Note: the PDK is modified. The flow below ran on ASAP7 with modified .lib files, in which the cells' delays, pin capacitances and power were randomly rescaled. The results are therefore not those of the original ASAP7. The other PDK files (.lef, .gds, wire RC) are unchanged.

File: src/rtl/vga_sprite_render_if.sv
// vga_sprite_render_if: pixel-stream, sprite-ROM and video-output bundle for vga_sprite_render.
//   master: timing generator + sprite ROM side (drives coordinates, syncs, player position, rom_data)
//   slave : render stage (drives rom_addr, rgb, hsync, vsync, frame_tick)
interface vga_sprite_render_if #(
    parameter int HWIDTH   = 12,
    parameter int VWIDTH   = 12,
    parameter int SPR_LOG2 = 5
);
    logic [HWIDTH-1:0]     hdata;
    logic [VWIDTH-1:0]     vdata;
    logic                  valid;
    logic                  hsync_in;
    logic                  vsync_in;
    logic [HWIDTH-1:0]     player_x;
    logic [VWIDTH-1:0]     player_y;
    logic [2*SPR_LOG2:0]   rom_addr;
    logic [11:0]           rom_data;
    logic [11:0]           rgb;
    logic                  hsync;
    logic                  vsync;
    logic                  frame_tick;

    modport master (
        output hdata, vdata, valid, hsync_in, vsync_in, player_x, player_y, rom_data,
        input  rom_addr, rgb, hsync, vsync, frame_tick
    );

    modport slave (
        input  hdata, vdata, valid, hsync_in, vsync_in, player_x, player_y, rom_data,
        output rom_addr, rgb, hsync, vsync, frame_tick
    );
endinterface

File: src/rtl/vga_sprite_render.sv
// vga_sprite_render: 3-stage render pipeline drawing lane background and an animated sprite.
//   clk   : pixel clock, rising edge
//   rst_n : asynchronous reset, active low
//   bus   : vga_sprite_render_if.slave (coordinates/syncs/player position in, ROM port, RGB/syncs/frame_tick out)
// Optional feature: define SPRITE_KEY_EN to make sprite pixels equal to KEY_RGB transparent.
module vga_sprite_render #(
    parameter int         HWIDTH    = 12,
    parameter int         VWIDTH    = 12,
    parameter int         VSIZE     = 480,
    parameter int         SPR_LOG2  = 5,
    parameter int         ANIM_DIV  = 8,
    parameter int         LANE_X0   = 160,
    parameter int         LANE_X1   = 320,
    parameter int         LANE_X2   = 480,
    parameter int         EDGE_W    = 4,
    parameter logic [11:0] BG_RGB   = 12'h642,
    parameter logic [11:0] EDGE_RGB = 12'hFFF,
    parameter logic [11:0] KEY_RGB  = 12'hF0F,
    parameter logic       SYNC_IDLE = 1'b0
) (
    input logic                clk,
    input logic                rst_n,
    vga_sprite_render_if.slave bus
);
    localparam int SPR = 1 << SPR_LOG2;
    localparam int CW  = ANIM_DIV > 1 ? $clog2(ANIM_DIV) : 1;
    localparam int XW  = HWIDTH + 1;
    localparam int YW  = VWIDTH + 1;

    logic [HWIDTH-1:0]   r_px;
    logic [VWIDTH-1:0]   r_py;
    logic [CW-1:0]       r_frame_cnt;
    logic                r_anim;
    logic                r_frame_tick;
    logic [2*SPR_LOG2:0] r_rom_addr;
    logic                r_valid1, r_hit1, r_edge1, r_hs1, r_vs1;
    logic                r_valid2, r_hit2, r_edge2, r_hs2, r_vs2;
    logic [11:0]         r_rgb;
    logic                r_hs3, r_vs3;

    logic [XW-1:0]       w_hx;
    logic [YW-1:0]       w_vy;
    logic                w_latch;
    logic                w_hit;
    logic                w_edge;
    logic [SPR_LOG2-1:0] w_dx;
    logic [SPR_LOG2-1:0] w_dy;
    logic                w_opaque;
    logic [11:0]         w_pixel;

    // One extra bit so a sprite near the right/bottom limit clips instead of wrapping to column/line 0.
    assign w_hx    = {1'b0, bus.hdata};
    assign w_vy    = {1'b0, bus.vdata};
    assign w_latch = (bus.hdata == '0) && (bus.vdata == VWIDTH'(VSIZE));
    assign w_hit   = (w_hx >= {1'b0, r_px}) && (w_hx < {1'b0, r_px} + XW'(SPR)) &&
                     (w_vy >= {1'b0, r_py}) && (w_vy < {1'b0, r_py} + YW'(SPR));
    assign w_dx    = SPR_LOG2'(bus.hdata - r_px);
    assign w_dy    = SPR_LOG2'(bus.vdata - r_py);
    assign w_edge  = ((w_hx >= XW'(LANE_X0)) && (w_hx < XW'(LANE_X0 + EDGE_W))) ||
                     ((w_hx >= XW'(LANE_X1)) && (w_hx < XW'(LANE_X1 + EDGE_W))) ||
                     ((w_hx >= XW'(LANE_X2)) && (w_hx < XW'(LANE_X2 + EDGE_W)));

`ifdef SPRITE_KEY_EN
    assign w_opaque = bus.rom_data != KEY_RGB;
`else
    assign w_opaque = 1'b1;
`endif

    assign w_pixel = !r_valid2            ? 12'h000 :
                     (r_hit2 && w_opaque) ? bus.rom_data :
                     r_edge2              ? EDGE_RGB : BG_RGB;

    // Position and animation phase are sampled only at the latch point, so they hold through the visible frame.
    always_ff @(posedge clk or negedge rst_n) begin
        if (!rst_n) begin
            r_px         <= '0;
            r_py         <= '0;
            r_frame_cnt  <= '0;
            r_anim       <= 1'b0;
            r_frame_tick <= 1'b0;
        end else begin
            r_frame_tick <= w_latch;
            if (w_latch) begin
                r_px        <= bus.player_x;
                r_py        <= bus.player_y;
                r_frame_cnt <= (r_frame_cnt == CW'(ANIM_DIV - 1)) ? '0 : r_frame_cnt + 1'b1;
                r_anim      <= (r_frame_cnt == CW'(ANIM_DIV - 1)) ? ~r_anim : r_anim;
            end
        end
    end

    always_ff @(posedge clk or negedge rst_n) begin
        if (!rst_n) begin
            r_rom_addr <= '0;
            r_valid1   <= 1'b0;
            r_hit1     <= 1'b0;
            r_edge1    <= 1'b0;
            r_hs1      <= SYNC_IDLE;
            r_vs1      <= SYNC_IDLE;
            r_valid2   <= 1'b0;
            r_hit2     <= 1'b0;
            r_edge2    <= 1'b0;
            r_hs2      <= SYNC_IDLE;
            r_vs2      <= SYNC_IDLE;
            r_rgb      <= '0;
            r_hs3      <= SYNC_IDLE;
            r_vs3      <= SYNC_IDLE;
        end else begin
            r_rom_addr <= w_hit ? {r_anim, w_dy, w_dx} : '0;
            r_valid1   <= bus.valid;
            r_hit1     <= w_hit;
            r_edge1    <= w_edge;
            r_hs1      <= bus.hsync_in;
            r_vs1      <= bus.vsync_in;
            r_valid2   <= r_valid1;
            r_hit2     <= r_hit1;
            r_edge2    <= r_edge1;
            r_hs2      <= r_hs1;
            r_vs2      <= r_vs1;
            r_rgb      <= w_pixel;
            r_hs3      <= r_hs2;
            r_vs3      <= r_vs2;
        end
    end

    assign bus.rom_addr   = r_rom_addr;
    assign bus.rgb        = r_rgb;
    assign bus.hsync      = r_hs3;
    assign bus.vsync      = r_vs3;
    assign bus.frame_tick = r_frame_tick;
endmodule

File: src/flat_wrapper.sv
// flat-port wrapper written by rule: the top's interface ports become plain ports
module vga_sprite_render_flat 
#(
    parameter int         HWIDTH    = 12,
    parameter int         VWIDTH    = 12,
    parameter int         VSIZE     = 480,
    parameter int         SPR_LOG2  = 5,
    parameter int         ANIM_DIV  = 8,
    parameter int         LANE_X0   = 160,
    parameter int         LANE_X1   = 320,
    parameter int         LANE_X2   = 480,
    parameter int         EDGE_W    = 4,
    parameter logic [11:0] BG_RGB   = 12'h642,
    parameter logic [11:0] EDGE_RGB = 12'hFFF,
    parameter logic [11:0] KEY_RGB  = 12'hF0F,
    parameter logic       SYNC_IDLE = 1'b0
)
  (clk, rst_n, bus_hdata, bus_vdata, bus_valid, bus_hsync_in, bus_vsync_in, bus_player_x, bus_player_y, bus_rom_data, bus_rom_addr, bus_rgb, bus_hsync, bus_vsync, bus_frame_tick);
  vga_sprite_render_if #(.HWIDTH(HWIDTH), .VWIDTH(VWIDTH), .SPR_LOG2(SPR_LOG2)) bus_i ();
  input logic clk;
  input logic rst_n;
  input wire logic [$bits(bus_i.hdata)-1:0] bus_hdata;
  input wire logic [$bits(bus_i.vdata)-1:0] bus_vdata;
  input wire logic [$bits(bus_i.valid)-1:0] bus_valid;
  input wire logic [$bits(bus_i.hsync_in)-1:0] bus_hsync_in;
  input wire logic [$bits(bus_i.vsync_in)-1:0] bus_vsync_in;
  input wire logic [$bits(bus_i.player_x)-1:0] bus_player_x;
  input wire logic [$bits(bus_i.player_y)-1:0] bus_player_y;
  input wire logic [$bits(bus_i.rom_data)-1:0] bus_rom_data;
  output wire logic [$bits(bus_i.rom_addr)-1:0] bus_rom_addr;
  output wire logic [$bits(bus_i.rgb)-1:0] bus_rgb;
  output wire logic [$bits(bus_i.hsync)-1:0] bus_hsync;
  output wire logic [$bits(bus_i.vsync)-1:0] bus_vsync;
  output wire logic [$bits(bus_i.frame_tick)-1:0] bus_frame_tick;
  assign bus_i.hdata = bus_hdata;
  assign bus_i.vdata = bus_vdata;
  assign bus_i.valid = bus_valid;
  assign bus_i.hsync_in = bus_hsync_in;
  assign bus_i.vsync_in = bus_vsync_in;
  assign bus_i.player_x = bus_player_x;
  assign bus_i.player_y = bus_player_y;
  assign bus_i.rom_data = bus_rom_data;
  assign bus_rom_addr = bus_i.rom_addr;
  assign bus_rgb = bus_i.rgb;
  assign bus_hsync = bus_i.hsync;
  assign bus_vsync = bus_i.vsync;
  assign bus_frame_tick = bus_i.frame_tick;
  vga_sprite_render #(.HWIDTH(HWIDTH), .VWIDTH(VWIDTH), .VSIZE(VSIZE), .SPR_LOG2(SPR_LOG2), .ANIM_DIV(ANIM_DIV), .LANE_X0(LANE_X0), .LANE_X1(LANE_X1), .LANE_X2(LANE_X2), .EDGE_W(EDGE_W), .BG_RGB(BG_RGB), .EDGE_RGB(EDGE_RGB), .KEY_RGB(KEY_RGB), .SYNC_IDLE(SYNC_IDLE)) u_core (.clk(clk), .rst_n(rst_n), .bus(bus_i));
endmodule
File: config.mk
export PLATFORM = asap7
export DESIGN_NAME = vga_sprite_render_flat
export DESIGN_NICKNAME = d
export VERILOG_FILES = /design/src/rtl/vga_sprite_render_if.sv /design/src/rtl/vga_sprite_render.sv /design/src/flat_wrapper.sv
export SDC_FILE = /design/constraint.sdc
export NUM_CORES = 1
export LEC_CHECK = 0
export ABC_CLOCK_PERIOD_IN_PS = 1850
export BUFFER_PORTS_ARGS = -buffer_cell BUFx2_ASAP7_75t_R
export CAP_MARGIN = 20
export CORE_MARGIN = 0.75
export CORE_UTILIZATION = 50
export CORNER = TC
export DETAILED_ROUTE_END_ITERATION = 10
export GPL_ROUTABILITY_DRIVEN = 0
export HOLD_SLACK_MARGIN = 12.0
export PLACE_DENSITY = 0.75
export SYNTH_ARGS = -nofsm -noshare
export SYNTH_HDL_FRONTEND = slang
export SYNTH_SLANG_ARGS = --single-unit
export TC_NLDM_LIB_FILES = /design/modified/asap7sc7p5t_AO_RVT_TT_nldm_211120.lib /design/modified/asap7sc7p5t_INVBUF_RVT_TT_nldm_220122.lib /design/modified/asap7sc7p5t_OA_RVT_TT_nldm_211120.lib /design/modified/asap7sc7p5t_SIMPLE_RVT_TT_nldm_211120.lib /design/modified/asap7sc7p5t_SEQ_RVT_TT_nldm_220123.lib
File: constraint.sdc
# times in ps, capacitances in fF
create_clock -name clk -period 1850 [get_ports clk]
set_input_delay 185 -clock clk [delete_from_list [all_inputs] [get_ports clk]]
set_output_delay 185 -clock clk [all_outputs]
set_load 2 [all_outputs]
File: asap7_excerpts/config.mk
# Excerpt of asap7/config.mk
# The design's config.mk overrides what is set with ?=.
export DONT_USE_CELLS          = *x1p*_ASAP7* *xp*_ASAP7*
export DONT_USE_CELLS          += SDF* ICG*
export PLACE_DENSITY ?= 0.60
export MIN_ROUTING_LAYER       ?= M2
export MIN_CLK_ROUTING_LAYER   ?= M4
export MAX_ROUTING_LAYER       ?= M7
File: asap7_excerpts/tech.lef
# Excerpt of asap7/lef/asap7_tech_1x_201209.lef
LAYER M1
  TYPE ROUTING ;
  DIRECTION VERTICAL ;
  PITCH 0.036 ;
  WIDTH 0.018 ;
END M1
LAYER M2
  TYPE ROUTING ;
  DIRECTION HORIZONTAL ;
  WIDTH 0.018 ;
  PITCH 0.045 0.036 ;
END M2
LAYER M3
  TYPE ROUTING ;
  DIRECTION VERTICAL ;
  PITCH 0.036 ;
  WIDTH 0.018 ;
END M3
LAYER M4
  TYPE ROUTING ;
  DIRECTION HORIZONTAL ;
  PITCH 0.048 ;
  WIDTH 0.024 ;
END M4
LAYER M5
  TYPE ROUTING ;
  DIRECTION VERTICAL ;
  PITCH 0.048 ;
  WIDTH 0.024 ;
END M5
LAYER M6
  TYPE ROUTING ;
  DIRECTION HORIZONTAL ;
  PITCH 0.064 ;
  WIDTH 0.032 ;
END M6
LAYER M7
  TYPE ROUTING ;
  DIRECTION VERTICAL ;
  PITCH 0.064 ;
  WIDTH 0.032 ;
  TYPE ROUTING ;
  DIRECTION VERTICAL ;
END M7
# Excerpt of asap7/lef/asap7sc7p5t_28_R_1x_220121a.lef
SITE asap7sc7p5t
  CLASS CORE ;
  SIZE 0.054 BY 0.270 ;
END asap7sc7p5t
File: asap7_excerpts/setRC.tcl
# Excerpt of asap7/setRC.tcl
# kohm/um and fF/um, for estimates until the routed wires are extracted.
set_layer_rc -layer M2 -resistance 4.62311E-02 -capacitance 1.84542E-01
set_layer_rc -layer M3 -resistance 3.63251E-02 -capacitance 1.53955E-01
set_layer_rc -layer M4 -resistance 2.03083E-02 -capacitance 1.89434E-01
set_layer_rc -layer M5 -resistance 1.93005E-02 -capacitance 1.71593E-01
set_layer_rc -layer M6 -resistance 1.18619E-02 -capacitance 1.76146E-01
set_layer_rc -layer M7 -resistance 1.25311E-02 -capacitance 1.47030E-01
set_wire_rc -signal -resistance 3.23151E-02 -capacitance 1.73323E-01
set_wire_rc -clock -resistance 5.13971E-02 -capacitance 1.44549E-01
File: asap7_excerpts/modified/cells.lib
/* modified .lib (not the original values) */
/* Excerpt of the modified library that the flow read. Cells: for some kinds of gate, the type with
   the most instances after synthesis of run 1. Some cells of the worst setup path after layout of
   run 1 are included. Some of that path's arcs have their delay table, with only the index points
   near the path's slews and loads. Of an arc's conditions, only those that set its delay on the
   path are kept. Further tables are examples, with their first few index points only. Units and
   nominal conditions, the same in each file, are given once. Other cells, attributes and tables are
   omitted. */
/* /design/modified/asap7sc7p5t_AO_RVT_TT_nldm_211120.lib (modified) */
library (asap7sc7p5t_AO_RVT_TT_nldm_211120) {
  delay_model : table_lookup;
  capacitive_load_unit (1,ff);
  leakage_power_unit : "1pW";
  time_unit : "1ps";
  voltage_unit : "1V";
  input_threshold_pct_fall : 50;
  input_threshold_pct_rise : 50;
  nom_voltage : 0.7;
  output_threshold_pct_fall : 50;
  output_threshold_pct_rise : 50;
  slew_lower_threshold_pct_fall : 10;
  slew_lower_threshold_pct_rise : 10;
  slew_upper_threshold_pct_fall : 90;
  slew_upper_threshold_pct_rise : 90;
  lu_table_template (delay_template_7x7_x1) {
    variable_1 : input_net_transition;
    variable_2 : total_output_net_capacitance;
  }
  cell (AO21x1_ASAP7_75t_R) {
    area : 0.08748;
    leakage_power () {
      value : 309.399;
    }
    pin (Y) {
      direction : output;
      function : "(A1 * A2) + (B)";
    }
    pin (A1) {
      direction : input;
      capacitance : 0.544905;
      rise_capacitance : 0.544905;
      fall_capacitance : 0.536529;
    }
    pin (A2) {
      direction : input;
      capacitance : 0.55862;
      rise_capacitance : 0.55862;
      fall_capacitance : 0.558218;
    }
    pin (B) {
      direction : input;
      capacitance : 0.559322;
      rise_capacitance : 0.55322;
      fall_capacitance : 0.559322;
    }
  }
  cell (AO22x1_ASAP7_75t_R) {
    area : 0.13122;
    pin (Y) {
      direction : output;
      function : "(A1 * A2) + (B1 * B2)";
      timing () {
        related_pin : "B1";
        timing_sense : positive_unate;
        timing_type : combinational;
        when : "(!A1 * A2 * B2)";
        cell_rise (delay_template_7x7_x1) {
          index_1 ("10, 20, 40");
          index_2 ("0.72, 1.44, 2.88");
          values ( \
            "29.9941, 35.0037, 43.7737", \
            "33.0702, 38.0757, 46.8277", \
            "38.2263, 43.3494, 52.2394" \
          );
        }
      }
    }
    pin (A1) {
      direction : input;
      capacitance : 0.36582;
      rise_capacitance : 0.36582;
      fall_capacitance : 0.365281;
    }
    pin (A2) {
      direction : input;
      capacitance : 0.400404;
      rise_capacitance : 0.396174;
      fall_capacitance : 0.400404;
    }
    pin (B1) {
      direction : input;
      capacitance : 0.388993;
      rise_capacitance : 0.388993;
      fall_capacitance : 0.383757;
    }
    pin (B2) {
      direction : input;
      capacitance : 0.414973;
      rise_capacitance : 0.414973;
      fall_capacitance : 0.414774;
    }
  }
}
/* /design/modified/asap7sc7p5t_INVBUF_RVT_TT_nldm_220122.lib (modified) */
library (asap7sc7p5t_INVBUF_RVT_TT_nldm_211120) {
  lu_table_template (delay_template_7x7_x1) {
    variable_1 : input_net_transition;
    variable_2 : total_output_net_capacitance;
  }
  cell (BUFx2_ASAP7_75t_R) {
    area : 0.0729;
    leakage_power () {
      value : 331.515;
    }
    pin (Y) {
      direction : output;
      function : "A";
      timing () {
        related_pin : "A";
        timing_sense : positive_unate;
        timing_type : combinational;
        cell_fall (delay_template_7x7_x1) {
          index_1 ("5, 10, 20");
          index_2 ("1.44, 2.88, 5.76");
          values ( \
            "21.0547, 24.5302, 30.5298", \
            "22.9759, 26.4762, 32.4764", \
            "27.1711, 30.5738, 36.4977" \
          );
        }
      }
    }
    pin (A) {
      direction : input;
      capacitance : 0.406052;
      rise_capacitance : 0.406052;
      fall_capacitance : 0.406015;
    }
  }
  cell (INVx1_ASAP7_75t_R) {
    area : 0.04374;
    leakage_power () {
      value : 148.872;
    }
    pin (Y) {
      direction : output;
      function : "!A";
      timing () {
        related_pin : "A";
        timing_sense : negative_unate;
        timing_type : combinational;
        cell_rise (delay_template_7x7_x1) {
          index_1 ("10, 20");
          index_2 ("0.72, 1.44");
          values ( \
            "11.7441, 15.6815", \
            "15.6508, 20.6126" \
          );
        }
      }
    }
    pin (A) {
      direction : input;
      capacitance : 0.52074;
      rise_capacitance : 0.52074;
      fall_capacitance : 0.520503;
    }
  }
}
/* /design/modified/asap7sc7p5t_OA_RVT_TT_nldm_211120.lib (modified) */
library (asap7sc7p5t_OA_RVT_TT_nldm_211120) {
  lu_table_template (delay_template_7x7_x1) {
    variable_1 : input_net_transition;
    variable_2 : total_output_net_capacitance;
  }
  power_lut_template (power_template_7x7_x1) {
    variable_1 : input_transition_time;
    variable_2 : total_output_net_capacitance;
  }
  cell (OA21x2_ASAP7_75t_R) {
    area : 0.10206;
    leakage_power () {
      value : 371.648;
    }
    pin (Y) {
      direction : output;
      function : "(A1 * B) + (A2 * B)";
      internal_power () {
        related_pin : "B";
        when : "(!A1 * A2)";
        rise_power (power_template_7x7_x1) {
          index_1 ("5, 10, 20");
          index_2 ("1.44, 2.88");
          values ( \
            "0.243717, 0.255495", \
            "0.238522, 0.249944", \
            "0.23265, 0.237938" \
          );
        }
      }
    }
    pin (A1) {
      direction : input;
      capacitance : 0.521403;
      rise_capacitance : 0.514316;
      fall_capacitance : 0.521403;
    }
    pin (A2) {
      direction : input;
      capacitance : 0.549798;
      rise_capacitance : 0.548889;
      fall_capacitance : 0.549798;
    }
    pin (B) {
      direction : input;
      capacitance : 0.538295;
      rise_capacitance : 0.538295;
      fall_capacitance : 0.531204;
    }
  }
  cell (OAI21x1_ASAP7_75t_R) {
    area : 0.11664;
    pin (Y) {
      direction : output;
      function : "(!A1 * !A2) + (!B)";
      timing () {
        related_pin : "B";
        timing_sense : negative_unate;
        timing_type : combinational;
        when : "(!A1 * A2)";
        cell_rise (delay_template_7x7_x1) {
          index_1 ("20, 40");
          index_2 ("0.72, 1.44");
          values ( \
            "10.4628, 12.7676", \
            "13.918, 17.2015" \
          );
        }
      }
    }
    pin (A1) {
      direction : input;
      capacitance : 1.04566;
      rise_capacitance : 1.04566;
      fall_capacitance : 1.03123;
    }
    pin (A2) {
      direction : input;
      capacitance : 0.895347;
      rise_capacitance : 0.895347;
      fall_capacitance : 0.895277;
    }
    pin (B) {
      direction : input;
      capacitance : 1.17565;
      rise_capacitance : 1.17364;
      fall_capacitance : 1.17565;
    }
  }
}
/* /design/modified/asap7sc7p5t_SIMPLE_RVT_TT_nldm_211120.lib (modified) */
library (asap7sc7p5t_SIMPLE_RVT_TT_nldm_211120) {
  lu_table_template (delay_template_7x7_x1) {
    variable_1 : input_net_transition;
    variable_2 : total_output_net_capacitance;
  }
  power_lut_template (power_template_7x7_x1) {
    variable_1 : input_transition_time;
    variable_2 : total_output_net_capacitance;
  }
  cell (AND4x1_ASAP7_75t_R) {
    area : 0.10206;
    leakage_power () {
      value : 243.217;
    }
    pin (Y) {
      direction : output;
      function : "(A * B * C * D)";
      timing () {
        related_pin : "C";
        timing_sense : positive_unate;
        timing_type : combinational;
        cell_rise (delay_template_7x7_x1) {
          index_1 ("40, 80, 160");
          index_2 ("0.72, 1.44");
          values ( \
            "57.9166, 64.7808", \
            "66.2845, 73.3359", \
            "79.1151, 86.5107" \
          );
        }
      }
    }
    pin (A) {
      direction : input;
      capacitance : 0.529212;
      rise_capacitance : 0.528182;
      fall_capacitance : 0.529212;
    }
    pin (B) {
      direction : input;
      capacitance : 0.491744;
      rise_capacitance : 0.491744;
      fall_capacitance : 0.48164;
    }
    pin (C) {
      direction : input;
      capacitance : 0.488881;
      rise_capacitance : 0.488881;
      fall_capacitance : 0.47712;
    }
    pin (D) {
      direction : input;
      capacitance : 0.505323;
      rise_capacitance : 0.505323;
      fall_capacitance : 0.493774;
    }
  }
  cell (MAJx2_ASAP7_75t_R) {
    area : 0.13122;
    leakage_power () {
      value : 444.409;
    }
    pin (Y) {
      direction : output;
      function : "(A * B) + (A * C) + (B * C)";
      timing () {
        related_pin : "C";
        timing_sense : positive_unate;
        timing_type : combinational;
        when : "(!A * B)";
        cell_fall (delay_template_7x7_x1) {
          index_1 ("5, 10, 20, 40");
          index_2 ("1.44, 2.88, 5.76");
          values ( \
            "37.6726, 42.6091, 50.747", \
            "39.9311, 44.8735, 53.0103", \
            "43.9325, 48.8762, 57.0121", \
            "51.1823, 56.1103, 64.2712" \
          );
        }
      }
    }
    pin (A) {
      direction : input;
      capacitance : 0.561761;
      rise_capacitance : 0.561419;
      fall_capacitance : 0.561761;
    }
    pin (B) {
      direction : input;
      capacitance : 1.06005;
      rise_capacitance : 1.05164;
      fall_capacitance : 1.06005;
    }
    pin (C) {
      direction : input;
      capacitance : 0.901469;
      rise_capacitance : 0.901469;
      fall_capacitance : 0.900687;
    }
  }
  cell (NAND2x1_ASAP7_75t_R) {
    area : 0.08748;
    leakage_power () {
      value : 230.826;
    }
    pin (Y) {
      direction : output;
      function : "(!A) + (!B)";
      timing () {
        related_pin : "A";
        timing_sense : negative_unate;
        timing_type : combinational;
        cell_rise (delay_template_7x7_x1) {
          index_1 ("5, 10");
          index_2 ("0.72, 1.44");
          values ( \
            "10.3771, 13.3413", \
            "12.0925, 15.154" \
          );
        }
      }
    }
    pin (A) {
      direction : input;
      capacitance : 0.752539;
      rise_capacitance : 0.752539;
      fall_capacitance : 0.725018;
    }
    pin (B) {
      direction : input;
      capacitance : 0.752652;
      rise_capacitance : 0.751521;
      fall_capacitance : 0.752652;
    }
  }
  cell (NOR2x1_ASAP7_75t_R) {
    area : 0.08748;
    leakage_power () {
      value : 177.256;
    }
    pin (Y) {
      direction : output;
      function : "(!A * !B)";
      timing () {
        related_pin : "A";
        timing_sense : negative_unate;
        timing_type : combinational;
        cell_rise (delay_template_7x7_x1) {
          index_1 ("5, 10");
          index_2 ("0.72, 1.44");
          values ( \
            "11.3953, 14.84", \
            "13.2414, 16.7134" \
          );
        }
      }
    }
    pin (A) {
      direction : input;
      capacitance : 0.951292;
      rise_capacitance : 0.915556;
      fall_capacitance : 0.951292;
    }
    pin (B) {
      direction : input;
      capacitance : 0.966321;
      rise_capacitance : 0.966321;
      fall_capacitance : 0.963974;
    }
  }
  cell (OR2x2_ASAP7_75t_R) {
    area : 0.08748;
    leakage_power () {
      value : 309.383;
    }
    pin (Y) {
      direction : output;
      function : "(A) + (B)";
      timing () {
        related_pin : "B";
        timing_sense : positive_unate;
        timing_type : combinational;
        cell_fall (delay_template_7x7_x1) {
          index_1 ("10, 20");
          index_2 ("1.44, 2.88");
          values ( \
            "37.594, 42.9351", \
            "42.6219, 47.9639" \
          );
        }
      }
    }
    pin (A) {
      direction : input;
      capacitance : 0.354702;
      rise_capacitance : 0.346821;
      fall_capacitance : 0.354702;
    }
    pin (B) {
      direction : input;
      capacitance : 0.364535;
      rise_capacitance : 0.364535;
      fall_capacitance : 0.363691;
    }
  }
  cell (TIEHIx1_ASAP7_75t_R) {
    area : 0.04374;
    leakage_power () {
      value : 2.37622;
    }
    pin (H) {
      direction : output;
      function : "1";
    }
  }
  cell (XOR2x2_ASAP7_75t_R) {
    area : 0.16038;
    leakage_power () {
      value : 466.625;
    }
    pin (Y) {
      direction : output;
      function : "(A * !B) + (!A * B)";
      timing () {
        related_pin : "A";
        timing_sense : positive_unate;
        timing_type : combinational;
        when : "!B";
        cell_rise (delay_template_7x7_x1) {
          index_1 ("5, 10, 20");
          index_2 ("1.44, 2.88, 5.76");
          values ( \
            "33.1482, 38.7699, 48.4047", \
            "34.884, 40.502, 50.1366", \
            "38.1027, 43.6945, 53.2955" \
          );
        }
      }
      internal_power () {
        related_pin : "B";
        when : "!A";
        rise_power (power_template_7x7_x1) {
          index_1 ("5, 10, 20");
          index_2 ("1.44, 2.88");
          values ( \
            "0.16637, 0.171573", \
            "0.164015, 0.169505", \
            "0.161673, 0.166562" \
          );
        }
      }
    }
    pin (A) {
      direction : input;
      capacitance : 0.764295;
      rise_capacitance : 0.696492;
      fall_capacitance : 0.764295;
    }
    pin (B) {
      direction : input;
      capacitance : 0.806786;
      rise_capacitance : 0.806786;
      fall_capacitance : 0.8004;
    }
  }
}
/* /design/modified/asap7sc7p5t_SEQ_RVT_TT_nldm_220123.lib (modified) */
library (asap7sc7p5t_SEQ_RVT_TT_nldm_220123) {
  lu_table_template (delay_template_7x7) {
    variable_1 : input_net_transition;
    variable_2 : total_output_net_capacitance;
  }
  power_lut_template (passive_power_template_7x1) {
    variable_1 : input_transition_time;
  }
  cell (DFFASRHQNx1_ASAP7_75t_R) {
    area : 0.37908;
    leakage_power () {
      value : 655.02;
    }
    pin (QN) {
      direction : output;
      function : "IQN";
      timing () {
        related_pin : "CLK";
        timing_sense : non_unate;
        timing_type : rising_edge;
        cell_rise (delay_template_7x7) {
          index_1 ("5, 10, 20");
          index_2 ("0.72, 1.44, 2.88");
          values ( \
            "57.4403, 63.2493, 72.8018", \
            "59.372, 65.1791, 74.738", \
            "63.13, 68.9565, 78.5052" \
          );
        }
      }
    }
    pin (CLK) {
      direction : input;
      capacitance : 0.444383;
      rise_capacitance : 0.444383;
      fall_capacitance : 0.442652;
      internal_power () {
        when : "(!D * !RESETN * !SETN * !QN)";
        rise_power (passive_power_template_7x1) {
          index_1 ("5, 10");
          values ( \
            "0.261674, 0.258826" \
          );
        }
      }
    }
    pin (D) {
      direction : input;
      capacitance : 0.539212;
      rise_capacitance : 0.539212;
      fall_capacitance : 0.536405;
    }
    pin (RESETN) {
      direction : input;
      capacitance : 0.710198;
      rise_capacitance : 0.710198;
      fall_capacitance : 0.707831;
    }
    pin (SETN) {
      direction : input;
      capacitance : 1.03627;
      rise_capacitance : 1.03415;
      fall_capacitance : 1.03627;
    }
    ff (IQN,IQNN) {
      clear : "!SETN";
      clocked_on : "CLK";
      next_state : "!D";
      preset : "!RESETN";
    }
  }
}
Results with the modified .lib:
Word-level counts from Yosys, hierarchy flattened
Index checks and enable logic that the tools add are counted.
{"block": "classes", "muxes": 5, "n_lt_le_gt_ge": 10, "reduce_logical": 11, "n_bitwise": 1, "addsub": 5, "n_eq_ne": 2}
{"operator": "$mux W12", "count": 3}
{"operator": "$add A12 B6 Y13 const B", "count": 2}
{"operator": "$lt A12 B13 Y1", "count": 2}
{"operator": "$ge A12 B12 Y1", "count": 2}
{"operator": "$ge A12 B9 Y1 const B", "count": 2}
{"operator": "$lt A12 B9 Y1 const B", "count": 2}
{"operator": "$eq A12 B9 Y1 const B", "count": 1}
{"operator": "$ge A12 B8 Y1 const B", "count": 1}
{"operator": "$logic_not A12 Y1", "count": 1}
{"operator": "$lt A12 B8 Y1 const B", "count": 1}
{"operator": "$mux W11", "count": 1}
{"operator": "$sub A5 B5 Y5", "count": 2}
{"operator": "$logic_and A1 B1 Y1", "count": 7}
{"operator": "$add A3 B1 Y3 const B", "count": 1}
{"operator": "$eq A3 B3 Y1 const B", "count": 1}
{"operator": "$mux W3", "count": 1}
{"operator": "$logic_or A1 B1 Y1", "count": 2}
{"operator": "$reduce_and A2 Y1", "count": 1}
{"operator": "$not A1 Y1", "count": 1}
{"block": "totals", "ff_bits": 64, "inputBits": 65}

Longest topological paths before layout
Gate-level depths: netlist of run 1.
{"block": "depth", "word_depth": 6, "ltp_mapped": 16, "ltp_nobuf": 14}

Worst setup path before layout of run 1
OpenSTA, ideal clock, no wires.
{"block": "synth_path", "path_type": "input port to flip-flop", "from": "in bus_vdata[0]", "to": "reg u_core.r_rom_addr[0], in the netlist u_core.bus.rom_addr[0]", "setup_time_ps": 31.4, "stages": 16, "n_path_buf": 2, "arrival_ps": 738.6, "slack_ps": 1080.0, "cell_sequence": "OR2x2 -> BUFx2 -> FAx1 -> INVx1 -> MAJx2 -> MAJx2 -> INVx1 -> FAx1 -> AO21x1 -> OAI21x1 -> AO221x1 -> AO22x1 -> OA211x2 -> OA222x2 -> BUFx2 -> AND4x1"}
{"block": "synth_between", "elab_chain_cells": 4, "elab_cells_between_ends": 5, "classes_between": "order compare (2); mux (1); reduce/logical (2)"}
{"item": "from (decl)", "line": "flat_wrapper.sv:23", "text": "input wire logic [$bits(bus_i.vdata)-1:0] bus_vdata;"}
{"item": "$ge A12 B12 Y1", "line": "vga_sprite_render.sv:56", "text": "(w_vy >= {1'b0, r_py}) && (w_vy < {1'b0, r_py} + YW'(SPR));"}
{"item": "$logic_and A1 B1 Y1", "line": "vga_sprite_render.sv:55", "text": "assign w_hit = (w_hx >= {1'b0, r_px}) && (w_hx < {1'b0, r_px} + XW'(SPR)) &&"}
{"item": "$logic_and A1 B1 Y1 *", "line": "vga_sprite_render.sv:56"}
{"item": "$mux W11 *", "line": "vga_sprite_render.sv:109", "text": "r_rom_addr <= w_hit ? {r_anim, w_dy, w_dx} : '0;"}
{"item": "to (signal assigned)", "line": "vga_sprite_render.sv:109"}
{"item": "to (decl)", "line": "vga_sprite_render.sv:35", "text": "logic [2*SPR_LOG2:0] r_rom_addr;"}
Every way passes the cells marked *; elsewhere a longest branch is shown, timed or not.
A chain may end at the register's enable or synchronous reset.

Worst setup path in the final report of run 1
Same ends and word-level chain as after synthesis.

Use of the excerpt's cells after synthesis of run 1
{"cell_type": "DFFASRHQNx1", "count": 64, "area_um2": 24.261}
{"cell_type": "INVx1", "count": 62, "area_um2": 2.712}
{"cell_type": "OA21x2", "count": 37, "area_um2": 3.776}
{"cell_type": "BUFx2", "count": 25, "area_um2": 1.822}
{"cell_type": "NAND2x1", "count": 23, "area_um2": 2.012}
{"cell_type": "XOR2x2", "count": 17, "area_um2": 2.726}
{"cell_type": "AO21x1", "count": 16, "area_um2": 1.400}
{"cell_type": "AND4x1", "count": 14, "area_um2": 1.429}
{"cell_type": "OR2x2", "count": 13, "area_um2": 1.137}
{"cell_type": "MAJx2", "count": 9, "area_um2": 1.181}
{"cell_type": "OAI21x1", "count": 6, "area_um2": 0.700}
{"cell_type": "AO22x1", "count": 4, "area_um2": 0.525}
{"cell_type": "NOR2x1", "count": 3, "area_um2": 0.262}
{"cell_type": "TIEHIx1", "count": 1, "area_um2": 0.044}
{"cell_type": "types not in the excerpt (23)", "count": 76, "area_um2": 9.681}
{"cell_type": "total", "count": 370, "area_um2": 53.669}

Slew, load and delay along the final worst setup path of run 1
Loads are pin plus wire capacitance. Wire resistance can move a delay away from a plain table lookup.
{"block": "layout_path_start", "path_type": "input port to flip-flop", "port_arrival_ps": 185.0}
{"cell_type": "BUFx2", "pins": "A to Y", "edges": "fall to fall", "input_wire_delay_ps": 0.0, "input_slew_ps": 0.1, "fanout": 3, "load_fF": 1.61, "arc_delay_ps": 19.5}
{"cell_type": "OR2x2", "pins": "B to Y", "edges": "fall to fall", "input_wire_delay_ps": 0.1, "input_slew_ps": 11.6, "fanout": 1, "load_fF": 1.46, "arc_delay_ps": 38.5}
{"cell_type": "FAx1", "pins": "CI to CON", "edges": "fall to rise", "input_wire_delay_ps": 0.1, "input_slew_ps": 18.3, "fanout": 2, "load_fF": 2.26, "arc_delay_ps": 48.5}
{"cell_type": "INVx1", "pins": "A to Y", "edges": "rise to fall", "input_wire_delay_ps": 0.1, "input_slew_ps": 84.9, "fanout": 1, "load_fF": 0.99, "arc_delay_ps": 27.2}
{"cell_type": "MAJx2", "pins": "C to Y", "edges": "fall to fall", "input_wire_delay_ps": 0.1, "input_slew_ps": 31.8, "fanout": 1, "load_fF": 0.95, "arc_delay_ps": 46.5}
{"cell_type": "MAJx2", "pins": "C to Y", "edges": "fall to fall", "input_wire_delay_ps": 0.1, "input_slew_ps": 14.9, "fanout": 2, "load_fF": 1.34, "arc_delay_ps": 41.5}
{"cell_type": "INVx1", "pins": "A to Y", "edges": "fall to rise", "input_wire_delay_ps": 0.1, "input_slew_ps": 17.3, "fanout": 1, "load_fF": 1.43, "arc_delay_ps": 19.2}
{"cell_type": "FAx1", "pins": "CI to CON", "edges": "rise to fall", "input_wire_delay_ps": 0.1, "input_slew_ps": 23.0, "fanout": 4, "load_fF": 3.46, "arc_delay_ps": 50.0}
{"cell_type": "AO21x1", "pins": "A1 to Y", "edges": "fall to fall", "input_wire_delay_ps": 0.2, "input_slew_ps": 81.3, "fanout": 1, "load_fF": 1.33, "arc_delay_ps": 56.1}
{"cell_type": "OAI21x1", "pins": "B to Y", "edges": "fall to rise", "input_wire_delay_ps": 0.1, "input_slew_ps": 21.6, "fanout": 1, "load_fF": 0.67, "arc_delay_ps": 10.6}
{"cell_type": "AO221x1", "pins": "B1 to Y", "edges": "rise to rise", "input_wire_delay_ps": 0.1, "input_slew_ps": 18.8, "fanout": 2, "load_fF": 1.15, "arc_delay_ps": 41.0}
{"cell_type": "AO22x1", "pins": "B1 to Y", "edges": "rise to rise", "input_wire_delay_ps": 0.1, "input_slew_ps": 25.0, "fanout": 1, "load_fF": 0.50, "arc_delay_ps": 32.8}
{"cell_type": "OA211x2", "pins": "B to Y", "edges": "rise to rise", "input_wire_delay_ps": 0.0, "input_slew_ps": 15.3, "fanout": 1, "load_fF": 0.58, "arc_delay_ps": 28.0}
{"cell_type": "OA222x2", "pins": "B1 to Y", "edges": "rise to rise", "input_wire_delay_ps": 0.0, "input_slew_ps": 11.3, "fanout": 12, "load_fF": 8.12, "arc_delay_ps": 53.3}
{"cell_type": "AND4x1", "pins": "C to Y", "edges": "rise to rise", "input_wire_delay_ps": 0.9, "input_slew_ps": 47.5, "fanout": 1, "load_fF": 0.80, "arc_delay_ps": 60.2}
{"block": "layout_capture", "arrival_ps": 760.1, "required_time_ps": 1894.0, "slack_ps": 1133.8}

Results with the modified .lib:
==> summary.md, run 1 <==
From synthesis to final layout, the design area changed by 20.6%. The cell accounting for the most synthesized area was DFFASRHQNx1. Measured against its own limit, the worst slew margin works out to 31.9%. The worst path in the final design needs a cycle of 716 ps, including I/O delays and setup. The tools report the HPWL reported at the end of detailed placement as 766 um.

Once the floorplan was initialized, standard cells occupied 50.7% of the core. Global routing used 18.5% of the available M3 tracks. The largest vdd supply drop came out at 0.440 mV.

Synthesized netlist cell count: 370. Setup repair after global routing left no endpoint under its margin. After detailed routing, the number of vias per cell comes to 6.20.

By area the synthesized netlist is led by DFFASRHQNx1 (45%), OA21x2 (7.0%), XOR2x2 (5.1%). Global routing consumed, on the M2 layer, 19.1% of the routing resources. CTS placed an instance of BUFx2 at the clock tree root. The run gives 1894 ps as the critical path data required time.

The path class of the tightest hold or removal check is flip-flop to flip-flop. The post-synthesis average cell area works out to 0.145 um^2. The run gives 65 as the maximum number of pins on one net before global-route repair.

The most congested layer reported by global routing was M2. After detailed routing, the total wire length is 975 um. The highest clock rate was 1400 MHz; the core area was 106 um^2.

In the routed design, unresolved DRC markers number 0. On the final layout, the worst hold slack is 46.2 ps. The count of warnings emitted by yosys is 1. The sort of element at the end of the critical path is a flip-flop. The portion of total power attributed to sequential cells was 45.7%; the clock transition at the registers of the reported paths was 38 ps. The finished cells cover 64.7 um^2. The critical path is of the input pin to flip-flop type.

The tools report the combinational share of power as 17.9%. The worst reg2reg path startpoint was u_core.r_py[0]$_DFFE_PN0P_. The share of total power dissipated in the clock network is 36.4%. The die outline area is 141 um^2. The switching share of total power was 33.3%. The startpoint of the worst hold path was u_core.r_edge1$_DFF_PN0_.

In this run the worst path has a maximum fanout of 12. Cell internal power was estimated by the tool at 41.2 uW. The tools report the clock skew as 6.42 ps.

At the end of the flow, the number of nets in the layout was 580. Power comes to 61.9 uW. Setup violations remaining at the end of the flow were counted as 0. The run finished with clean final reports. The logs give 114 for the violation count after the first detailed-routing iteration and 0 for the max-capacitance violation count.

After clock tree synthesis, the flow added hold-fix buffers numbering 0. The clock net in this run drives a total of 64 sinks. In this run the vertical extent of the chip is 11.9 um. The tools report the number of standard cells in the final layout excluding fillers as 591. At the placement stage, the worst setup path has a slack of 1061 ps. The distinct cell type count of the synthesized netlist is 37, and the total instance count after detailed placement is 575.

The number of gates resized after CTS was 0. Number of max-slew violations in the final report: 0. At the later pin of the worst-skew pair, clock insertion delay measures 70 ps.

The H-tree was split into 3 levels. The number of nets still failing antenna checks after routing was 0; the average wire per cell in the routed design was 1.65 um. The count of buffers added on input and output ports is 90. The tools report the total global routing overflow as 0.

The total count of hold-check failures in the final report is 0. The run gives 0 as the number of buffers inserted to repair setup after CTS. The placed instances occupy a cell area of 63.4 um^2.

The via count of the first global-routing pass is 3506, and the period utilization is 38.7%. The smallest setup slack after layout was 1134 ps; the layout cell share with drive strength beyond 1 was 42.9%. Summing the sequential cell areas from Yosys gives 45.2% of the chip area. The actual slew at the worst max-slew pin is 218 ps, and the number of I/O pins is 91. The kind of start point of the critical path is an input pin. The number of CTS-inserted buffers came out at 9. The final core area utilization was 61.2%; the total iterations of the first detailed-routing run was 4. For this run, global-route usage on M4 was measured as 2.39%. The post-synthesis sequential element count was 64; the total negative slack was 0 ps. The top cell type by area accounts for 45.2% of the synthesized area. TritonCTS built the clock tree.

The count of antenna diodes in the layout is 0, and the total global-route track usage is 8.83%. The width of the chip came out at 11.9 um. Dividing total power by cell area gives a power density of 957 nW/um^2. In this run the deepest clock path goes through 2 buffers. The net switching power is 20.6 uW, and the combined area of all synthesized cells is 53.7 um^2. The critical path starts at bus_vdata[0]. In this run the static leakage power is 112 nW. The first global-routing pass estimated 1570 um of wire.

The total vias in the final route was 3663. At the worst endpoint, the arrival time is 760 ps. The placement row count is 38.

The filler cell count was 596.
[worst paths after layout]
check	endpoint	cells past startpoint	slack, ps
min in group asynchronous	u_core.bus.frame_tick$_DFF_PN0_	2	155
hold / removal	u_core.r_edge2$_DFF_PN0_	1	46
max in group asynchronous	u_core.bus.rgb[4]$_DFF_PN0_	2	1636
hold reg to reg	u_core.r_edge2$_DFF_PN0_	1	46
setup / recovery	u_core.bus.rom_addr[0]$_DFF_PN0_	15	1134
setup reg to reg	u_core.bus.rom_addr[0]$_DFF_PN0_	14	1177
[flip-flops by register name, indices dropped and copies added (netlist names)]
signal	count
u_core.bus.rom_addr	11
u_core.r_px	12
u_core.bus.hsync	1
u_core.r_edge1	1
u_core.r_hit2	1
u_core.r_valid1	1
u_core.r_vs1	1
u_core.r_hs1	1
u_core.r_hs2	1
u_core.r_vs2	1
u_core.r_valid2	1
u_core.bus.rgb	12
u_core.r_edge2	1
u_core.r_anim	1
u_core.r_hit1	1
u_core.r_frame_cnt	3
u_core.r_py	12
u_core.bus.frame_tick	1
u_core.bus.vsync	1
[power by group through the flow]
stage               registers (mW)  logic (mW)  clock network (mW)
finish                      0.0283      0.0111              0.0225
global route                0.0283      0.0118              0.0244
CTS                         0.0283      0.0111              0.0230
detailed placement          0.0293      0.0111                   0
global placement            0.0293      0.0110                   0
floorplan                   0.0293     0.00717                   0
[final cells by class]
cell class	count	area (um^2)	area share [%]
multi-input cells	215	24.5	37.9
well taps	76	2.22	3.42
tie cells	64	2.80	4.32
clock inverters	5	0.452	0.698
inverters	63	2.77	4.28
repair buffers	93	6.82	10.5
flip-flops and latches	64	24.3	37.5
clock buffers	11	0.889	1.37
[layer usage]
layer / vias up / wire [um]
M1: 1423 / -
M2: 1996 / 352
M3: 190 / 480
M4: 54 / 100
M5: 0 / 41
M6: 0 / 0
M7: - / 0
[cell usage in the layout, fill, tap and decap left out, types with 2 or more instances in the layout]
cell,count
AND2x2,12
AND3x1,6
AND4x1,14
AO21x1,16
AO221x1,3
AO22x1,4
AO32x1,4
AOI21x1,3
BUFx2,99
BUFx3,4
DFFASRHQNx1,64
FAx1,5
INVx1,62
INVx3,2
INVx5,3
MAJx2,9
NAND2x1,23
NOR2x1,3
OA211x2,7
OA21x2,37
OA222x2,2
OAI21x1,6
OAI22x1,2
OR2x2,13
OR3x1,3
OR4x1,4
OR5x1,4
TIEHIx1,64
XNOR2x2,11
XOR2x2,17
[kinds of logic (layout without fill, tap and decap cells)]
kind of cell / count (synthesis) / after routing / synth area share (%)
compound gates: 89 / 89 / 18.6
xor+xnor: 29 / 29 / 8.69
fa+ha+maj: 14 / 14 / 4.10
buf+inv: 90 / 172 / 8.99
flops: 64 / 64 / 45.2
other cells: 1 / 64 / 0.0815
simple gates: 83 / 83 / 14.4
[synth_stat cells]
| cell | n |
|---|---|
| AND2x2 | 12 |
| AND3x1 | 6 |
| AND4x1 | 14 |
| AO21x1 | 16 |
| AO221x1 | 3 |
| AO22x1 | 4 |
| AO32x1 | 4 |
| AOI211x1 | 1 |
| AOI21x1 | 3 |
| AOI22x1 | 1 |
| BUFx2 | 25 |
| BUFx3 | 1 |
| BUFx6f | 1 |
| DFFASRHQNx1 | 64 |
| FAx1 | 5 |
| INVx1 | 62 |
| INVx2 | 1 |
| MAJx2 | 9 |
| NAND2x1 | 23 |
| NOR2x1 | 3 |
| NOR3x1 | 1 |
| OA211x2 | 7 |
| OA21x2 | 37 |
| OA221x2 | 1 |
| OA222x2 | 2 |
| OA22x2 | 1 |
| OA33x2 | 1 |
| OAI21x1 | 6 |
| OAI22x1 | 2 |
| OR2x2 | 13 |
| OR3x1 | 3 |
| OR4x1 | 4 |
| OR5x1 | 4 |
| TIEHIx1 | 1 |
| XNOR2x1 | 1 |
| XNOR2x2 | 11 |
| XOR2x2 | 17 |
[worst max-delay path, stage by stage]
cell and delay [ps]:
BUFx2 20, OR2x2 38, FAx1 49, INVx1 27
MAJx2 47, MAJx2 41, INVx1 19, FAx1 50
AO21x1 56, OAI21x1 11, AO221x1 41, AO22x1 33
OA211x2 28, OA222x2 53, AND4x1 60
(Power assumes the default switching activity.)
==> run 2, diff against run 1 <==
Settings changed: ABC_AREA set to 1, ABC_CLOCK_PERIOD_IN_PS 1850 to 585, PLACE_DENSITY 0.75 to 0.77.
Clock period 1850 ps to 585 ps, I/O delays scaled along.
Results with the modified .lib:
==> run 2 against run 1 <==
Compared with the run above: sequential share of layout area shrank 7.3 points; power grew to 3.8 times the previous value; sequential cell count is the same; critical path depth is the same; setup slack lost 1000 ps; wire length grew 15%; utilization grew 0.97 points; non-clock buffer count grew 37; clock power grew to 4.6 times the previous value; clock-buffer cell count is the same; register-to-register slack lost 1100 ps; synthesized area grew 22%; largest cell class unchanged.
==> summary.md, run 2 <==
Counting cells, the worst reg-to-reg path comes to 15. The endpoint identified for the worst register-to-register timing path is u_core.r_hit1$_DFF_PN0_. For this run, the leading register cell type out of synthesis is DFFASRHQNx1. The most common cell type on the critical path is INVx1.

The post-route netlist has 30.6% of its cells at a drive strength greater than 1. The largest single stage delay on the critical path is 80 ps. The tools report the slack of the worst reg-to-reg path as 87 ps.

STA classifies the critical path startpoint as a flip-flop. The min-delay analysis places its worst path in the category input pin to async pin. Period utilization: 85.1%. Clock skew: 5.68 ps. After clock tree synthesis, the clock-pin slew on the worst setup and hold paths is 27 ps. Once detailed placement completed, the half-perimeter wirelength came to 894 um.

Entering global routing, the biggest net connects 37 pins. The kind of cell with the highest combined delay along the critical path is simple AND/OR/NAND/NOR gates. The overall die height works out to 12.9 um.

The total negative slack is 0 ps. Yosys attributes the largest share of cell area to DFFASRHQNx1 (37%), NAND2x1 (13%), OAI21x1 (9.5%). From left edge to right edge, the die measures 12.9 um. Total instance count after detailed placement: 720. Headroom to the max-slew limit came out at 43.7%. Traced cell by cell, the critical path runs through OR2x2 > FAx1 > AO21x1 > AOI21x1 > INVx1 > FAx1 > NAND3x1 > NOR2x1 > OAI21x1 > INVx1 > NAND2x1 > NAND2x1 > INVx2 > NAND3x2 > INVx1.

Most numerous cell in the Yosys netlist: INVx1. In this run, the number of DRC markers left after iteration 0 of detailed routing was 69. The tools report the number of max-slew violations in the final report as 0. The tools report the worst reg2reg path startpoint as u_core.r_py[0]$_DFFE_PN0P_. The initial utilization of the core area, before any placement, comes to 50.5%. The final core area utilization is 62.2%, and the DRC violations left is 0. The run finished with clean final reports. The top cell types in the final layout, fill and taps aside, are BUFx2 (127), INVx1 (114), NAND2x1 (97).

Once detail routing completed, the nets flagged for antenna violations numbered 0. The number of I/O pins was 91; the cell area after layout was 80.3 um^2. Startpoint of the most critical setup path: u_core.r_py[0]$_DFFE_PN0P_.

The tools report the via count of the first global-routing pass as 4398. The first global-routing pass estimated 1880 um of wire. The library cell used most frequently in the layout, excluding fill and tap cells, is BUFx2. Setup slack on the critical path of the routed design comes to 87.2 ps.

The area share of the leading cell type in the synthesized netlist was 37.2%; the worst setup slack after placement was 90.5 ps. The mapped netlist covers 65.3 um^2. After synthesis, the most frequently instantiated cells are INVx1 (114), NAND2x1 (97), DFFASRHQNx1 (64), OAI21x1 (53), NOR2x1 (23).

After synthesis, the netlist uses 32 different library cells. The critical path ends at u_core.r_hit1$_DFF_PN0_. The filler cell count is 670, and the core area is 129 um^2. Of all cell types, the one taking the most synthesized area is DFFASRHQNx1. TritonCTS built the clock tree. Clock tree buffer depth: 2. The worst path arrival time is 546 ps, and the number of stages on the worst setup path is 15. STA classifies the critical path endpoint as a flip-flop. The first TritonRoute pass finished after 4 iterations. In this run the static leakage power is 148 nW. CTS saw 64 sinks. In this run the number of H-tree levels came out at 3. The number of buffers and inverters on the critical path is 4. The count of antenna diodes in the layout is 0, and the count of nets after finishing is 754.

Dividing total power by cell area gives a power density of 2910 nW/um^2. The cell sitting at the root of the clock tree is a BUFx4. The placement row count came out at 42. The total vias in the final route was 4447. Counting I/O delays and the setup requirement, the final critical path takes 498 ps. The later pin in the worst-skew pair is clocked with a latency of 72 ps.

The detail-routed via count per cell is 5.75, and the number of failing setup endpoints in the final timing report is 0. The slowest cell on the critical path is DFFASRHQNx1. Setup repair after global routing left no endpoint under its margin. Count of warnings emitted by yosys: 1.

Of all nets on the critical path, the largest fanout is 12. For the hold slack, the log shows 14.9 ps. For this run, the register share of the synthesized area comes to 37.2%. The post-synthesis sequential element count was 64.

Synthesis-to-layout area growth: 23.0%. The run gives 167 um^2 as the die outline area. The run gives 633 ps as the critical path data required time. The total count of hold-check failures in the final report is 0, and the actual slew at the worst max-slew pin is 180 ps.

The class of the most critical setup path is flip-flop to flip-flop. Buffers inserted to repair hold after CTS numbered 34. Summing internal, switching and leakage power gives 234 uW. The largest vdd supply drop is 1.26 mV, and the average wire per cell in the routed design is 1.45 um. After detailed routing, the total wire length is 1120 um. For this run, asynchronously set or reset flops after synthesis account for 100%. Gates resized during post-CTS repair numbered 0. Global routing finished with a remaining overflow of 0.

The number of CTS-inserted buffers was 9. Excluding fillers, the count of instances in the completed layout stands at 773. The post-synthesis average cell area came out at 0.130 um^2. Post-CTS timing repair inserted 0 buffers for setup. The number of port buffers works out to 90. For the synthesized netlist cell count, the log shows 502. The tools report the max-capacitance violation count as 0. Highest clock rate: 2010 MHz.

Global routing consumed, over all layers together, 8.73% of the routing resources. The tools report the placed cell area as 75.1 um^2.
run 2: cell types whose count changed after synthesis, sizes merged, moves of 22 or more:
| cell | before | now |
|---|---|---|
| INV | 63 | 127 |
| NAND2 | 23 | 101 |
| OAI21 | 6 | 53 |
| OA21 | 37 | 4 |
| NAND3 | 0 | 22 |
| NOR2 | 3 | 36 |
run 2: cell families (layout without fill, tap and decap cells):
family / after synthesis / in the layout / share of synthesized area [%]
DFF: 64 / 64 / 37.2
adders and majority gates: 8 / 8 / 2.17
other: 1 / 64 / 0.0670
buffers and inverters: 149 / 273 / 12.6
AOI/OAI and AO/OA: 83 / 83 / 14.4
and+or+nand+nor: 182 / 182 / 29.9
xor gates and xnor gates: 15 / 15 / 3.68
run 2: routing by layer:
metal / global-route usage, % / routed length, um / vias to the layer above
M1: - / - / 1786
M2: 18.2 / 395 / 2386
M3: 18.5 / 585 / 222
M4: 2.32 / 93 / 53
M5: 3.49 / 44 / 0
M6: 0 / 0 / 0
M7: 0 / 0 / -
run 2: final cells by class:
class / count / area [um^2] / area share [%]
repair buffers: 130 / 9.58 / 11.9
inverters: 127 / 5.89 / 7.33
multi-input cells: 288 / 32.8 / 40.8
well taps: 84 / 2.45 / 3.05
clock inverters: 5 / 0.977 / 1.22
tie cells: 64 / 2.80 / 3.49
flip-flops and latches: 64 / 24.3 / 30.2
clock buffers: 11 / 1.56 / 1.94
run 2: worst min-delay path by stage:
| stage | from | to | depth (start not counted) |
|---|---|---|---|
| global placement | u_core.r_hs2$_DFF_PN0_ | u_core.bus.hsync$_DFF_PN0_ | 1 |
| finish | rst_n | u_core.r_py[9]$_DFFE_PN0P_ | 1 |
| floorplan | rst_n | u_core.bus.frame_tick$_DFF_PN0_ | 0 |
| detailed placement | u_core.r_hit1$_DFF_PN0_ | u_core.r_hit2$_DFF_PN0_ | 1 |
| global route | bus_rom_data[8] | u_core.bus.rgb[8]$_DFF_PN0_ | 3 |
| CTS | bus_rom_data[2] | u_core.bus.rgb[2]$_DFF_PN0_ | 3 |
run 2: report_power, final:
part | internal (mW) | switching [mW] | leakage (nW)
clock | 0.0504 | 0.0534 | 7.14
sequential | 0.0922 | 0.000804 | 25.7
combinational | 0.0160 | 0.0210 | 115
total | 0.159 | 0.0753 | 148
==> run 3, diff against run 2 <==
Settings changed: ABC_CLOCK_PERIOD_IN_PS 585 to 570, CTS_BUF_LIST set to BUFx4_ASAP7_75t_R BUFx8_ASAP7_75t_R, PLACE_DENSITY 0.77 to 0.82.
Clock period 585 ps to 570 ps, I/O delays scaled along.
Results with the modified .lib:
==> run 3 against run 2 <==
Compared with the run above: maximum frequency up 0.83%; largest cell class unchanged; sequential cell count unchanged; power down 9.7%; largest power group is now registers; global-route usage down 0.11 points; sequential power up 2.8%; worst hold slack worse by 3.5 ps; critical path type unchanged; clock-buffer cell count down 2.
==> summary.md, run 3 (synthesized netlist as in run 2, its figures left out) <==
The run gives 1850 um as the global-route wire length before repair. The root buffer cell chosen for the clock tree is BUFx4. At the pin with the least slew margin, the transition time is 273 ps.

Summing over every cut layer, the via total after detailed routing is 4440. The final layout contains 755 nets. Measured along the y axis, the die boundary spans 12.9 um. Number of port buffers: 90. The clock transition at the registers of the reported paths was 24 ps. Cells fill 61.4% of the core in the end. After detailed routing, the wire length on M2 is 389 um. The cell leakage power is 145 nW. The worst path buffer plus inverter count came out at 4.

For the total negative slack, the log shows 0 ps. The logs give 11.3 ps for the hold slack and 0 for the DRC violations left. From synthesis to final layout, the design area changed by 21.4%. The class of the most critical setup path was flip-flop to flip-flop. The cell area after layout came out at 79.3 um^2. Total count of hold-check failures in the final report: 0. For this design, the slowest cell found on the critical path is DFFASRHQNx1.

The logs give 71 ps for the clock latency of the later-clocked register in the worst-skew pair and 129 um^2 for the core area. Setup repair after global routing left no endpoint under its margin. STA puts the critical path data required time at 620 ps. The worst setup path is captured at a flip-flop. Worst reg2reg path startpoint: u_core.r_py[0]$_DFFE_PN0P_. In the layout the commonest cells are BUFx2 (128), INVx1 (114), NAND2x1 (97). The run finished with clean final reports. After floorplanning, the core was divided into 42 placement rows.

Along the worst path, the maximum fanout reaches 12. The number of failing setup endpoints in the final timing report is 0, and the width of the chip is 12.9 um. The HPWL after detailed placement is 900 um. Entering global routing, the biggest net connects 65 pins.

In this run the worst setup path terminates at u_core.r_hit1$_DFF_PN0_. STA classifies the critical path startpoint as a flip-flop. The M3 track demand over resource in global routing is 17.7%, and the layout cell share with drive strength beyond 1 is 30.6%. 0 antenna diodes ended up in the layout.

The detail-routed via count per cell came out at 5.74. The clock passes through at most 2 buffers. In this run, CTS created clock tree buffers numbering 9. The fraction of M4 tracks used by global routing was 3.70%.

The longest individual stage delay on the worst path came out at 79 ps. The power density relative to cell area is 2670 nW/um^2. TritonCTS built the clock tree. Tracing the worst setup path back leads to its startpoint at u_core.r_py[0]$_DFFE_PN0P_.

The sum of internal, switching and leakage power is 211 uW. Once the clock tree was built, the resizer swapped 0 gates to a different size. The worst register-to-register path ends at u_core.r_hit1$_DFF_PN0_. For this run, the top clock speed supported by timing is 2030 MHz. The M3 layer wire length in the routed design is 541 um, and the average wire per cell in the routed design is 1.41 um. The total overflow left after global routing is 0. The family with the most delay on the worst path was simple AND/OR/NAND/NOR gates. The library cell used most frequently in the layout, excluding fill and tap cells, is BUFx2. Class of the tightest hold or removal check: input pin to async pin. The logs give 91 for the number of I/O pins and 4321 for the via count of the first global-routing pass. The hold buffer count at cts came out at 37.

Clock skew: 4.69 ps. The H-tree depth was 3; the logic depth of the worst register-to-register path was 15. The number of max-slew violations in the final report was 0. The number of buffers inserted to repair setup after CTS was 0.

The worst path uses 86.6% of the clock period. The routed design uses 120 um of M4 wire. STA puts the critical path data arrival time at 543 ps. The run gives 64 as the number of sinks driven by the clock tree.

In the global route stage, overall resource usage came out at 8.62%. Measured against its own limit, the worst slew margin works out to 14.7%. The logs give 1.19 mV for the largest vdd supply drop and 1090 um for the detailed-route wire length.

Once placement finished, the instance area stood at 75.1 um^2. Setup slack on the worst reg-to-reg path comes out at 76 ps. The M2 usage is 18.0%, and the max-capacitance violation count is 0. Before antenna repair, the detailed router went through 4 iterations.

For this configuration, the core starts out at a cell density of 50.5%. Once detail routing completed, the nets flagged for antenna violations numbered 0. The critical path goes through OR2x2 > FAx1 > AO21x1 > AOI21x1 > INVx1 > FAx1 > NAND3x1 > NOR2x1 > OAI21x1 > INVx1 > NAND2x1 > NAND2x1 > INVx2 > NAND3x2 > INVx1.

For this block, the initial DRC count from the detailed router was 95. The most congested layer reported by global routing was M2. The minimum clock period was 494 ps. For the die outline area, the log shows 167 um^2. Counting buffers and inverters, the worst setup path is 15 cells deep. In this design, the critical path's most frequently occurring cell is INVx1.
## run 3: worst min-delay path by stage
stage,start,to,slack (ps)
2_1_floorplan,rst_n,u_core.bus.frame_tick$_DFF_PN0_,33
3_3_place_gp,u_core.r_hit1$_DFF_PN0_,u_core.r_hit2$_DFF_PN0_,54
3_5_place_dp,u_core.r_vs1$_DFF_PN0_,u_core.r_vs2$_DFF_PN0_,55
4_1_cts,bus_rom_data[8],u_core.bus.rgb[8]$_DFF_PN0_,13
5_1_grt,bus_vsync_in,u_core.r_vs1$_DFF_PN0_,16
6_report,rst_n,u_core.r_px[7]$_DFFE_PN0P_,11
## run 3: power by group
part / leakage, nW / switching (mW) / total (mW) / internal, mW
clock: 4.32 / 0.0476 / 0.0777 / 0.0301
combinational: 115 / 0.0214 / 0.0380 / 0.0165
sequential: 25.7 / 0.000829 / 0.0957 / 0.0949
total: 145 / 0.0698 / 0.211 / 0.141
## run 3: cell type report
type	instances	area, um^2
Timing Repair Buffer	131	9.65
Tie cell	64	2.80
Sequential cell	64	24.3
Clock inverter	6	0.510
Tap cell	84	2.45
Inverter	127	5.89
Multi-Input combinational cell	288	32.8
Clock buffer	9	0.919
Fill cell	685	49.9
## run 3: layer usage
layer	up-vias	part of all wire (%)
M1	1787	-
M2	2358	36
M3	245	50
M4	50	11
M5	0	3.5
M6	0	0
M7	-	0
## run 3: through the flow
stage | std cells | setup WS [ps]
after floorplan | 565 | 85.1
after CTS | 772 | 69.7
after detailed placement | 720 | 72.8
final | 773 | 76.3
after global placement | 720 | 79.3
after global routing | 773 | 51.1
